## src/rtl/otp_ctrl_edn_packer.sv

```systemverilog
// otp_ctrl_edn_packer: shared EDN entropy front-end for OTP controller consumers.
// Arbitrates round-robin among NumReq requesters, fetches NumBeats EDN beats per
// grant, packs them LSB-first into one OutWidth word and returns it with a
// single-cycle ack to the granted requester.
// Optional feature macro: OTP_CTRL_EDN_PACKER_WIPE_EN (clears the packed word
// and FIPS accumulator outside the ack cycle).
module otp_ctrl_edn_packer #(
   parameter int NumReq      = 2,
   parameter int EdnBusWidth = 32,
   parameter int OutWidth    = 64
) (
   input  logic                   clk_i,
   input  logic                   rst_ni,
   input  logic [NumReq-1:0]      req_i,
   output logic [NumReq-1:0]      ack_o,
   output logic [OutWidth-1:0]    data_o,
   output logic                   fips_o,
   output logic                   edn_req_o,
   input  logic                   edn_ack_i,
   input  logic [EdnBusWidth-1:0] edn_bus_i,
   input  logic                   edn_fips_i,
   output logic                   fsm_err_o
);

   localparam int NumBeats = OutWidth / EdnBusWidth;
   localparam int CntW     = $clog2(NumBeats + 1);
   localparam int IdxW     = (NumReq > 1) ? $clog2(NumReq) : 1;

   // Elaboration-time guard: the word must be a whole number of EDN beats.
   if ((OutWidth % EdnBusWidth) != 0 || OutWidth < EdnBusWidth) begin : g_bad_width
      $error("OutWidth must be a non-zero integer multiple of EdnBusWidth");
   end

   // Sparse state encoding, pairwise Hamming distance >= 3, so a single
   // upset can never turn one legal state into another.
   typedef enum logic [4:0] {
      IdleSt  = 5'b00111,
      FetchSt = 5'b11100,
      AckSt   = 5'b10010,
      ErrorSt = 5'b01001
   } state_e;

   logic [4:0]          r_state;
   logic [IdxW-1:0]     r_ptr;
   logic [IdxW-1:0]     r_gnt;
   logic [CntW-1:0]     r_cnt;
   logic [OutWidth-1:0] r_data;
   logic                r_fips;
   logic [NumReq-1:0]   r_ack;
   logic                r_err;

   logic                w_any;
   logic [IdxW-1:0]     w_gnt_idx;
   logic [IdxW-1:0]     w_k;
   logic [IdxW-1:0]     w_ptr_next;
   logic [NumReq-1:0]   w_gnt_oh;
   logic [OutWidth-1:0] w_shift;

   // Round-robin search: first set request at or after the pointer, wrapping.
   always_comb begin
      // NOTE: every variable gets a default before the loop so no latch is inferred.
      w_any     = 1'b0;
      w_gnt_idx = '0;
      w_k       = '0;
      for (int i = 0; i < NumReq; i++) begin
         w_k = IdxW'((int'(r_ptr) + i) % NumReq);
         if (!w_any && req_i[w_k]) begin
            w_any     = 1'b1;
            w_gnt_idx = w_k;
         end
      end
   end

   assign w_ptr_next = (r_gnt == IdxW'(NumReq - 1)) ? '0 : r_gnt + 1'b1;
   assign w_gnt_oh   = NumReq'(1) << r_gnt;

   // New beat enters at the top, so beat 0 ends up in the LSBs.
   if (NumBeats > 1) begin : g_shift
      assign w_shift = {edn_bus_i, r_data[OutWidth-1:EdnBusWidth]};
   end else begin : g_single
      assign w_shift = edn_bus_i;
   end

   // Control FSM, arbitration state, beat packing and registered outputs.
   always_ff @(posedge clk_i or negedge rst_ni) begin
      if (!rst_ni) begin
         r_state <= IdleSt;
         r_ptr   <= '0;
         r_gnt   <= '0;
         r_cnt   <= '0;
         r_data  <= '0;
         r_fips  <= 1'b0;
         r_ack   <= '0;
         r_err   <= 1'b0;
      end else begin
         // NOTE: non-blocking assignments keep every register sampling pre-edge values.
         r_ack <= '0;
         case (r_state)
            IdleSt: begin
               if (w_any) begin
                  r_gnt   <= w_gnt_idx;
                  r_cnt   <= '0;
                  r_fips  <= 1'b1;
                  r_state <= FetchSt;
`ifdef OTP_CTRL_EDN_PACKER_WIPE_EN
                  r_data  <= '0;
`endif
               end
            end
            FetchSt: begin
               if (edn_ack_i) begin
                  r_data <= w_shift;
                  r_fips <= r_fips & edn_fips_i;
                  r_cnt  <= r_cnt + 1'b1;
                  if (r_cnt == CntW'(NumBeats - 1)) begin
                     r_state <= AckSt;
                     r_ack   <= w_gnt_oh;
                  end
               end
            end
            AckSt: begin
               r_ptr   <= w_ptr_next;
               r_state <= IdleSt;
`ifdef OTP_CTRL_EDN_PACKER_WIPE_EN
               r_data  <= '0;
               r_fips  <= 1'b0;
`endif
            end
            ErrorSt: begin
               r_err <= 1'b1;
            end
            default: begin
               r_state <= ErrorSt;
               r_err   <= 1'b1;
            end
         endcase
      end
   end

   assign ack_o     = r_ack;
   assign data_o    = r_data;
   assign fips_o    = r_fips;
   assign edn_req_o = (r_state == FetchSt);
   assign fsm_err_o = r_err;

   // Output protocol invariants.
   a_ack_onehot0 : assert property (@(posedge clk_i) disable iff (!rst_ni) $onehot0(ack_o));
   a_ack_known   : assert property (@(posedge clk_i) disable iff (!rst_ni) !$isunknown(ack_o));
   a_req_known   : assert property (@(posedge clk_i) disable iff (!rst_ni) !$isunknown(edn_req_o));

endmodule

```

## config.mk

```make
export PLATFORM = ihp-sg13g2
export DESIGN_NAME = otp_ctrl_edn_packer
export DESIGN_NICKNAME = d
export VERILOG_FILES = /design/src/rtl/otp_ctrl_edn_packer.sv
export SDC_FILE = /design/constraint.sdc
export NUM_CORES = 1
export LEC_CHECK = 0
export ABC_AREA = 1
export BUFFER_PORTS_ARGS = -buffer_cell sg13g2_buf_2
export CAP_MARGIN = 20
export CORE_ASPECT_RATIO = 0.75
export CORE_MARGIN = 25
export CORE_UTILIZATION = 30
export CTS_BUF_LIST = sg13g2_buf_16
export DETAILED_ROUTE_END_ITERATION = 10
export SYNTH_ARGS = -nofsm -noshare
export SYNTH_HDL_FRONTEND = slang
export SYNTH_SLANG_ARGS = --single-unit
```

## constraint.sdc

```tcl
create_clock -name clk_i -period 0.95 [get_ports clk_i]
set_input_delay 0.19 -clock clk_i [delete_from_list [all_inputs] [get_ports clk_i]]
set_output_delay 0.19 -clock clk_i [all_outputs]
set_load 0.005 [all_outputs]
```

==> results of run 1 <==
layer usage:
metal   track usage  share of wire
Metal5            0              0
Metal4            0         0.0099
Metal3       0.0868           0.46
Metal2        0.110           0.53
worst min-delay path: cells and delay by family:
kind,cells,cell delay [ns]
buf+inv,1,0.06
simple gates,1,0.04
compound gates,1,0.03
stage by stage:
stage | area (um^2) | hold slack [ns] | utilization | setup WS, ns | total power, uW
CTS | 8260 | 0.131 | 0.441 | -0.111 | 8200
detailed placement | 7120 | 0.280 | 0.380 | -0.101 | 4440
finish | 8760 | 0.148 | 0.468 | -0.117 | 8140
floorplan | 5800 | 0.263 | - | -0.0100 | 4320
global placement | 7120 | 0.276 | 0.380 | -0.0311 | 4440
global route | 8760 | 0.115 | 0.468 | -0.148 | 8360
power groups by stage:
stage | Sequential [uW] | Combinational (uW) | Clock [uW]
floorplan | 4310 | 3.99 | 0
global placement | 4310 | 129 | 0
detailed placement | 4310 | 131 | 0
CTS | 4280 | 133 | 3790
global route | 4280 | 145 | 3940
finish | 4280 | 133 | 3730
how the worst max path moves through the flow:
stage | slack [ns] | to | depth (start not counted) | startpoint
floorplan | -0.01 | data_o[19]$_DFFE_PN0P_ | 8 | r_state[2]$_DFFE_PN1P_
global placement | -0.03 | data_o[35]$_DFFE_PN0P_ | 6 | r_state[4]$_DFFE_PN0P_
detailed placement | -0.10 | data_o[34]$_DFFE_PN0P_ | 6 | r_state[0]$_DFFE_PN1P_
CTS | -0.11 | data_o[54]$_DFFE_PN0P_ | 9 | r_state[2]$_DFFE_PN1P_
global route | -0.15 | data_o[18]$_DFFE_PN0P_ | 8 | r_state[2]$_DFFE_PN1P_
finish | -0.12 | data_o[10]$_DFFE_PN0P_ | 8 | r_state[2]$_DFFE_PN1P_
sequential cells by signal, indices dropped and copies added, names as in the netlist:
signal / flops
ack_o: 2
r_state: 5
fsm_err_o: 1
data_o: 64
r_cnt: 2
r_gnt: 1
r_ptr: 1
fips_o: 1
cells by family after synthesis:
| family | Yosys count | synth area share |
|---|---|---|
| multiplexers | 34 | 0.106 |
| AND/OR/NAND/NOR | 89 | 0.118 |
| flip-flops | 77 | 0.650 |
| AO/OA/AOI/OAI | 37 | 0.0585 |
| buffers and inverters | 35 | 0.0669 |
cells in the mapped netlist, drive strengths merged:
library cell / number / share of area
dfrbpq: 77 / 0.65
nand2: 45 / 0.057
mux2: 34 / 0.11
nor2: 26 / 0.033
inv: 24 / 0.023
a21oi: 18 / 0.028
o21ai: 18 / 0.028
buf: 11 / 0.043
nand3: 8 / 0.013
nor3: 7 / 0.011
nor2b: 2 / 0.0031
a21o: 1 / 0.0022
nand2b: 1 / 0.0016
timing repair:
action                                  4_1_cts  5_1_grt
pin swaps                                     6       10
endpoints found under the hold margin         0        0
endpoints found under the setup margin       73       75
setup buffers                                 7        4
resized for setup                            34       59
area by class of cell:
cell class / instances / area, um^2
clock buffer: 17 / 771
inverter: 24 / 136
clock inverter: 15 / 81.6
sequential: 77 / 3780
timing repair buffer: 173 / 2180
fill: 1067 / 9970
multi-input combinational: 160 / 1810
==> results.md, run 1 <==
- Share of post-route cells with drive strength above 1: 0.440
- Hold crit path type: in2reg
- RSZ-0062 raised after global routing: true
- Accumulated negative setup slack: -3.84 ns
- R2r startpoint: r_state[2]$_DFFE_PN1P_
- Number of hold-repair buffers added at the cts stage: 0
- R2r worst-path depth: 8
- Vias in the first global route: about 2800
- Antenna violations before repair: 0
- Final worst-path cycle share: 1.12
- WP buf/inv: 4
- Post-synthesis instance area: about 5800 um^2
- Ports: 107
- Detail Route Metal4 WL: 130 um
- WS Path Type: reg2reg
- Number of antenna-violating nets in the routed design: 0
- Worst min-delay path endpoint: data_o[50]$_DFFE_PN0P_
- Inserted Clock Buffers: 17
- Worst Path Max Fanout: 7
- Count of yosys warnings during synthesis: 1
- Wire length of the first global-routing pass: ~19000 um
- Final Max Tran Viols: 0
- Half-perimeter wire length after placement: ~10000 um
- Final hold violation count: 0
- Fin worst setup slack: -0.117 ns
- Power dissipated by switching net loads: between 1000 and 1500 uW
- WL final: roughly 13000 um
- DRC violations left: 0
- TritonCTS clock tree: done
- Worst EP required: between 1 and 1.5 ns
- GRT overflow: 0
- Violated checks: max-fanout violations, negative setup slack
- Worst slew slack as a fraction of its limit: 0.906
- First DRT Iteration DRCs: about 130
- Gr usage total: 0.0486
- Number of buffers between clock root and the deepest sink: 2
- Placeable core region: approximately 19000 um^2
- Number of max-cap violations: 0
- Time the final worst path needs with I/O delays and setup: ~1.1 ns
- Maximum resistive drop on vdd: 14100 uV
- Part of the total power dissipated in sequential elements: 0.526
- Part of the power in combinational logic: 0.016
- Routed vias: 2472
- Placed Cells incl. Taps: around 430
- Htree depth: 4
- Setup crit end kind: register
- Avg Inst Size Synth: roughly 21 um^2
- Kind of cell adding the most delay to the critical path: simple AND/OR/NAND/NOR gates
- Crit path DAT: 1.17 ns
- Syn Nets: between 300 and 400
- Final setup violation count: 65
- Via-per-instance ratio: about 5.3
- DRT Pass-1 Iters: 4
- LEAKAGE: 0.703 uW
- WHS Path Cells: 3
- Critical path launch point type: register
- Worst path slowest cell: dfrbpq_2
- Routed length on Metal2: just under 7000 um
- Routed length per instance: roughly 28 um
- Height of the die: approximately 170 um
- Mapped Cells: about 270
- Internal power: 6970 uW
- Number of max-fanout violations in the final report: 1
- Ordered cell list for the critical path: inv_4 > nand3_1 > nor2_2 > nand2_2 > buf_8 > buf_8 > buf_16 > mux2_1
- Final weighted congestion in routability-driven placement: between 0.5 and 0.6
- Clk network pwr share: 0.458
- Count of port buffers added during placement: ~110
- Pwr/cell area: approximately 930 nW/um^2
- CTS clock-pin slew for the worst setup and hold paths: around 0.020 ns
- Cell at the root of the clock tree: buf_16
- Diodes inserted: 0
- Initial core utilization: 0.310
- Most prevalent standard cell on the critical path: buf_8
- Final standard cell count with taps included and fillers excluded: 466
- Result of the run: finished, violations left
- R2R setup slack: -0.12 ns
- Capturing point of the worst reg2reg path: data_o[10]$_DFFE_PN0P_
- Insertion delay of the later-clocked pin in the worst-skew pair: between 0.2 and 0.25 ns
- Horizontal die dimension: between 200 and 250 um
- WL Metal3: between 6000 and 7000 um
- Inserted tap cell count: 0
- #FFs+latches synth: 77
- Net switching share of the total power: 0.144
- Full die area: roughly 36000 um^2
- Leading cell type in the layout, fill and taps excluded: buf_2
- Number of rows created at floorplan: 31
- Number of distinct standard cells referenced by the synthesized netlist: 18
- Transition time at the pin with the least slew margin: ~0.23 ns
- Area delta synth->final: 51.0%
- Number of nets in the layout: 491
- CP peak stage delay: about 0.19 ns
- Commonest non-fill, non-tap cells in the layout: buf_2 (112), dfrbpq_1 (73), inv_1 (38)
- Fmax achieved: roughly 940 MHz
- Portion of the post-synthesis area used by sequential elements: 0.650
- Largest net degree at the start of global routing: 17
- Worst Skew: 0.0122 ns
- Clock Sinks: 77
- Source of the worst hold timing path: edn_bus_i[18]
Power figures use the tool's default switching activity.
==> inputs of run 2 (changes only) <==
--- a/config.mk
+++ b/config.mk
@@ -13,6 +13,8 @@
 export CORE_UTILIZATION = 30
 export CTS_BUF_LIST = sg13g2_buf_16
 export DETAILED_ROUTE_END_ITERATION = 10
+export GPL_TIMING_DRIVEN = 0
+export REMOVE_ABC_BUFFERS = 1
 export SYNTH_ARGS = -nofsm -noshare
 export SYNTH_HDL_FRONTEND = slang
 export SYNTH_SLANG_ARGS = --single-unit
==> run 2 against run 1 <==
The flow still finishes with violations (max-fanout violations, negative setup slack). Sequential cell count unchanged. Maximum frequency is 6.0% lower. Die area unchanged. Core utilization down 1.7 points. Wire length is 1.3% lower. Combinational power is 14% lower. Design area down 3.6%. Setup slack worse by 0.069 ns. Highest routed layer unchanged.
==> results.md, run 2 (synthesized netlist as in run 1, its figures left out) <==
- Result of the run: finished, violations left (unchanged)
- Violated checks: max-fanout violations, negative setup slack (unchanged)
- Worst Skew: 0.0122 ns (about the same)
- WP buf/inv: 5 (was 4)
- Via-per-instance ratio: 5.52 (was 5.30)
- Inserted Clock Buffers: 17 (unchanged)
- Antenna violations before repair: 0 (unchanged)
- Htree depth: 4 (unchanged)
- Time the final worst path needs with I/O delays and setup: 1.14 ns (was 1.07 ns)
- Routed length per instance: 29.3 um (was 28.1 um)
- CTS clock-pin slew for the worst setup and hold paths: 0.02 ns (about the same)
- Insertion delay of the later-clocked pin in the worst-skew pair: 0.22 ns (about the same)
- DRT Pass-1 Iters: 4 (unchanged)
- Hold crit path type: in2reg (unchanged)
- Number of max-cap violations: 0 (unchanged)
- TritonCTS clock tree: done (unchanged)
- Inserted tap cell count: 0 (unchanged)
- Number of buffers between clock root and the deepest sink: 2 (unchanged)
- Clock Sinks: 77 (unchanged)
- Final weighted congestion in routability-driven placement: 0.546 (was 0.542)
- Worst slew slack as a fraction of its limit: 0.904 (was 0.906)
- Setup crit end kind: register (unchanged)
- Fill cell total of the finished layout: 1076 (was 1067)
- Half-perimeter wire length after placement: 9670 um (was 9990 um)
- Horizontal die dimension: 211 um (unchanged)
- Gr usage total: 0.0472 (was 0.0486)
- Number of nets in the layout: 478 (was 491)
- WS Path Type: reg2reg (unchanged)
- Placed Cells incl. Taps: 399 (was 426)
- Accumulated negative setup slack: -8.17 ns (was -3.84 ns)
- LEAKAGE: 0.720 uW (was 0.703 uW)
- Ports: 107 (unchanged)
- Final setup violation count: 74 (was 65)
- Worst path slowest cell: dfrbpq_2 (unchanged)
- Share of post-route cells with drive strength above 1: 0.451 (was 0.440)
- Register Area: 3780 um^2 (about the same)
- RSZ-0062 raised after global routing: true (unchanged)
- Diodes inserted: 0 (unchanged)
- Count of port buffers added during placement: 106 (unchanged)
- Initial core utilization: 0.310 (unchanged)
- GRT overflow: 0 (unchanged)
- Commonest non-fill, non-tap cells in the layout: buf_2 (111), dfrbpq_1 (72), mux2_1 (34) (was buf_2 (112), dfrbpq_1 (73), inv_1 (38))
- Worst Path Max Fanout: 8 (was 7)
- Most prevalent standard cell on the critical path: buf_8 (unchanged)
- Number of antenna-violating nets in the routed design: 0 (unchanged)
- Cell at the root of the clock tree: buf_16 (unchanged)
- Worst EP required: 1.05 ns (about the same)
- DRC violations left: 0 (unchanged)
- Number of rows created at floorplan: 31 (unchanged)
- Routed vias: 2433 (was 2472)
- Vias in the first global route: 2619 (was 2752)
- Final Max Tran Viols: 0 (unchanged)
- Critical path launch point type: register (unchanged)
- Final standard cell count with taps included and fillers excluded: 441 (was 466)
- Height of the die: 170 um (unchanged)
- Ordered cell list for the critical path: inv_4 > nand3_1 > nor2_2 > nand2_2 > buf_8 > buf_1 > buf_8 > buf_8 > mux2_1 (was inv_4 > nand3_1 > nor2_2 > nand2_2 > buf_8 > buf_8 > buf_16 > mux2_1)
- Largest net degree at the start of global routing: 17 (unchanged)
- Final worst-path cycle share: 1.20 (was 1.12)
- Crit path DAT: 1.23 ns (was 1.17 ns)
- Pwr/cell area: 953 nW/um^2 (was 929 nW/um^2)
- Fmax achieved: 881 MHz (was 937 MHz)
- WL final: 12900 um (was 13100 um)
- Maximum resistive drop on vdd: 15300 uV (was 14100 uV)
- Wire length of the first global-routing pass: 18700 um (was 19000 um)
- Full die area: 35900 um^2 (unchanged)
- First DRT Iteration DRCs: 126 (was 134)
- Area delta synth->final: 45.5% (was 51.0%)
- Final hold violation count: 0 (unchanged)
- Fin worst setup slack: -0.185 ns (was -0.117 ns)
- Number of max-fanout violations in the final report: 1 (unchanged)
- Area of the multi-input gates: 1790 um^2 (was 1810 um^2)
- Placeable core region: 18700 um^2 (unchanged)
- Transition time at the pin with the least slew margin: 0.241 ns (was 0.235 ns)
- Leading cell type in the layout, fill and taps excluded: buf_2 (unchanged)
- Number of flip-flops under the largest register name: 64 (unchanged)
- Kind of cell adding the most delay to the critical path: buffers and inverters (was simple AND/OR/NAND/NOR gates)
- CP peak stage delay: 0.19 ns (about the same)
-- run 2: changes by cell type in the layout (fill, tap and decap cells not counted), sizes merged --
cell and delta:
buf -13, inv -12
-- run 2: power breakdown --
part           switching [uW]  internal [uW]
sequential               2.00           4280
combinational            66.1           49.0
clock                    1070           2590
-- run 2: final timing paths --
check	to	from	cells after the start	slack, ns
min in group asynchronous	data_o[60]$_DFFE_PN0P_	rst_ni	2	0.31
hold / removal	data_o[63]$_DFFE_PN0P_	edn_bus_i[31]	3	0.14
setup / recovery	data_o[2]$_DFFE_PN0P_	r_state[2]$_DFFE_PN1P_	9	-0.19
hold reg to reg	fsm_err_o$_DFFE_PN0N_	fsm_err_o$_DFFE_PN0N_	1	0.28
setup reg to reg	data_o[2]$_DFFE_PN0P_	r_state[2]$_DFFE_PN1P_	9	-0.19
max in group asynchronous	data_o[32]$_DFFE_PN0P_	rst_ni	4	0.10
-- run 2: worst min-delay path, stage by stage --
cell and delay (ns):
buf_2 0.06, nor2_2 0.05, a21oi_1 0.03
-- run 2: cell type report --
type / instances / area share
clock buffers: 17 / 0.0914
clock inverters: 3 / 0.00193
inverters: 24 / 0.0178
multi-input cells: 160 / 0.213
flip-flops and latches: 77 / 0.448
repair buffers: 160 / 0.228
-- run 2: repair_timing --
item	CTS	global route
setup buffers	14	14
endpoints found under the setup margin	83	85
hold buffers	0	0
pin swaps	5	9
resized for setup	60	53
-- run 2: metal layers --
layer   GRT usage  up-vias  routed length (um)
Metal4   0.000248        0                 230
Metal2      0.105     1106                6450
Metal5          0        -                   0
Metal1          -     1298                   -
Metal3     0.0854       29                6230
-- run 2: through the flow --
stage,worst slack (ns),instance area (um^2),util,total power (uW),hold slack [ns]
5_1_grt,-0.307,8440,0.451,8280,0.107
2_1_floorplan,-0.742,5550,-,4320,0.266
6_report,-0.185,8440,0.451,8050,0.144
4_1_cts,-0.192,8030,0.429,8100,0.132
3_5_place_dp,-0.707,6740,0.360,4420,0.277
3_3_place_gp,-1.17,6510,0.348,4410,0.273
==> inputs of run 3 (changes only) <==
--- a/config.mk
+++ b/config.mk
@@ -15,6 +15,7 @@
 export DETAILED_ROUTE_END_ITERATION = 10
 export GPL_TIMING_DRIVEN = 0
 export REMOVE_ABC_BUFFERS = 1
+export SETUP_SLACK_MARGIN = 0.02
 export SYNTH_ARGS = -nofsm -noshare
 export SYNTH_HDL_FRONTEND = slang
 export SYNTH_SLANG_ARGS = --single-unit
==> run 3 against run 2 <==
Highest routed layer unchanged. Sequential share of layout area unchanged. Sequential power about the same. The run still ends with max-fanout violations, negative setup slack unresolved. First-iteration DRC count down 0.79%. Die area unchanged. Total power about the same. Global-route usage unchanged. Sequential cell count unchanged. Largest power group unchanged.
==> results.md, run 3 (synthesized netlist as in run 1, its figures left out) <==
- Result of the run: finished, violations left (unchanged)
- Violated checks: max-fanout violations, negative setup slack (unchanged)
- Half-perimeter wire length after placement: 9670 um (unchanged)
- Insertion delay of the later-clocked pin in the worst-skew pair: 0.22 ns (about the same)
- Largest net degree at the start of global routing: 17 (unchanged)
- Worst setup slack before clock tree synthesis: -0.707 ns (unchanged)
- Routed length per instance: 29.3 um (about the same)
- RSZ-0062 raised after global routing: true (unchanged)
- Worst path slowest cell: dfrbpq_2 (unchanged)
- Initial core utilization: 0.310 (unchanged)
- Final worst-path cycle share: 1.20 (unchanged)
- Antenna violations before repair: 0 (unchanged)
- Vias in the first global route: 2619 (unchanged)
- Horizontal die dimension: 211 um (unchanged)
- Number of buffers between clock root and the deepest sink: 2 (unchanged)
- Crit path DAT: 1.23 ns (about the same)
- Area delta synth->final: 45.5% (unchanged)
- Part of the total power dissipated in sequential elements: 0.532 (about the same)
- Placed Cells incl. Taps: 399 (unchanged)
- Commonest non-fill, non-tap cells in the layout: buf_2 (111), dfrbpq_1 (72), mux2_1 (34) (unchanged)
- Via-per-instance ratio: 5.52 (about the same)
- Clock Sinks: 77 (unchanged)
- Number of max-cap violations: 0 (unchanged)
- Number of antenna-violating nets in the routed design: 0 (unchanged)
- Internal power: 6910 uW (unchanged)
- Height of the die: 170 um (unchanged)
- TritonCTS clock tree: done (unchanged)
- Number of max-fanout violations in the final report: 1 (unchanged)
- Time the final worst path needs with I/O delays and setup: 1.14 ns (unchanged)
- WS Path Type: reg2reg (unchanged)
- WL final: 12900 um (about the same)
- Gr usage total: 0.0472 (unchanged)
- WP buf/inv: 5 (unchanged)
- Htree depth: 4 (unchanged)
- Area of the multi-input gates: 1790 um^2 (unchanged)
- First DRT Iteration DRCs: 125 (was 126)
- Part of the power in combinational logic: 0.014 (about the same)
- Net switching share of the total power: 0.141 (about the same)
- Placeable core region: 18700 um^2 (unchanged)
- DRT Pass-1 Iters: 4 (unchanged)
- Transition time at the pin with the least slew margin: 0.241 ns (unchanged)
- Clk network pwr share: 0.454 (about the same)
- GRT overflow: 0 (unchanged)
- LEAKAGE: 0.720 uW (unchanged)
- Fill cell total of the finished layout: 1076 (unchanged)
- Worst EP required: 1.05 ns (about the same)
- Fmax achieved: 881 MHz (unchanged)
- Finished layout cell area: 8440 um^2 (unchanged)
- Inserted Clock Buffers: 17 (unchanged)
- Power dissipated by switching net loads: 1130 uW (about the same)
- Setup crit end kind: register (unchanged)
- Number of rows created at floorplan: 31 (unchanged)
- Maximum resistive drop on vdd: 15300 uV (unchanged)
- Register Area: 3780 um^2 (unchanged)
- Ports: 107 (unchanged)
- Critical path launch point type: register (unchanged)
- Number of flip-flops under the largest register name: 64 (unchanged)
- Cell at the root of the clock tree: buf_16 (unchanged)
- Final setup violation count: 74 (unchanged)
- Fin worst setup slack: -0.185 ns (unchanged)
- Number of nets in the layout: 478 (unchanged)
- Share of post-route cells with drive strength above 1: 0.451 (unchanged)
- Worst Path Max Fanout: 8 (unchanged)
- Ordered cell list for the critical path: inv_4 > nand3_1 > nor2_2 > nand2_2 > buf_8 > buf_1 > buf_8 > buf_8 > mux2_1 (unchanged)
- Final total power: 8050 uW (about the same)
- Most prevalent standard cell on the critical path: buf_8 (unchanged)
- Util after Layout: 0.451 (unchanged)
- Inserted tap cell count: 0 (unchanged)
- Count of port buffers added during placement: 106 (unchanged)
- Kind of cell adding the most delay to the critical path: buffers and inverters (unchanged)
- Wire length of the first global-routing pass: 18700 um (unchanged)
- Diodes inserted: 0 (unchanged)
- CP peak stage delay: 0.19 ns (about the same)
- Routed vias: 2434 (was 2433)
- DRC violations left: 0 (unchanged)
- Leading cell type in the layout, fill and taps excluded: buf_2 (unchanged)
- Final weighted congestion in routability-driven placement: 0.546 (unchanged)
- Full die area: 35900 um^2 (unchanged)
- Area of placed instances: 6740 um^2 (unchanged)
- Final standard cell count with taps included and fillers excluded: 441 (unchanged)
- Hold crit path type: in2reg (unchanged)
- Final hold violation count: 0 (unchanged)
- Pwr/cell area: 953 nW/um^2 (about the same)
- Final Max Tran Viols: 0 (unchanged)
- Worst Skew: 0.0122 ns (unchanged)
- Worst slew slack as a fraction of its limit: 0.904 (unchanged)
- CTS clock-pin slew for the worst setup and hold paths: 0.02 ns (about the same)
## run 3: cell counts in the layout (fill, tap and decap cells not counted)
No cell type changed its count.
## run 3: repair_timing
item | CTS | global route
setup endpoints to repair | 83 | 85
pin swaps | 5 | 9
gates cloned | 0 | 0
hold buffers | 0 | 0
setup buffers | 14 | 14
resized for setup | 60 | 53
## run 3: metal layers
layer   vias up  GRT usage  routed length, um
Metal4        0   0.000248                230
Metal2     1107      0.105               6450
Metal1     1298          -                  -
Metal3       29     0.0854               6230
Metal5        -          0                  0
## run 3: cell type report
cell class | instances | share of cell area
clock inverter | 3 | 0.00193
multi-input combinational | 160 | 0.213
inverter | 24 | 0.0178
clock buffer | 17 | 0.0914
timing repair buffer | 160 | 0.228
sequential | 77 | 0.448
## run 3: metrics by stage
stage          setup TNS (ns)  hold slack (ns)
6_report                -8.17            0.144
4_1_cts                 -8.49            0.132
3_3_place_gp          -107.98            0.273
3_5_place_dp           -37.28            0.277
5_1_grt                -15.58            0.107
2_1_floorplan          -47.92            0.266
## run 3: path summary, 6_finish.rpt
kind	from	endpoint	slack [ns]	cells after the start
worst max-delay path	r_state[2]$_DFFE_PN1P_	data_o[2]$_DFFE_PN0P_	-0.19	9
worst min-delay path	edn_bus_i[31]	data_o[63]$_DFFE_PN0P_	0.14	3
worst max register to register	r_state[2]$_DFFE_PN1P_	data_o[2]$_DFFE_PN0P_	-0.19	9
worst min register to register	fsm_err_o$_DFFE_PN0N_	fsm_err_o$_DFFE_PN0N_	0.28	1
max in group asynchronous	rst_ni	data_o[32]$_DFFE_PN0P_	0.10	4
min in group asynchronous	rst_ni	data_o[60]$_DFFE_PN0P_	0.31	2
## run 3: tightest hold or removal path, delay by kind of cell
kind	cells	cell delay [ns]
buffers and inverters	1	0.06
AND/OR/NAND/NOR	1	0.05
AO/OA/AOI/OAI	1	0.03
## run 3: power groups by stage
stage	combinational [uW]	sequential, uW	clock (uW)
after floorplan	3.98	4310	0
after global placement	94.3	4310	0
after detailed placement	113	4310	0
after CTS	115	4280	3710
after global routing	128	4280	3870
final	115	4280	3650
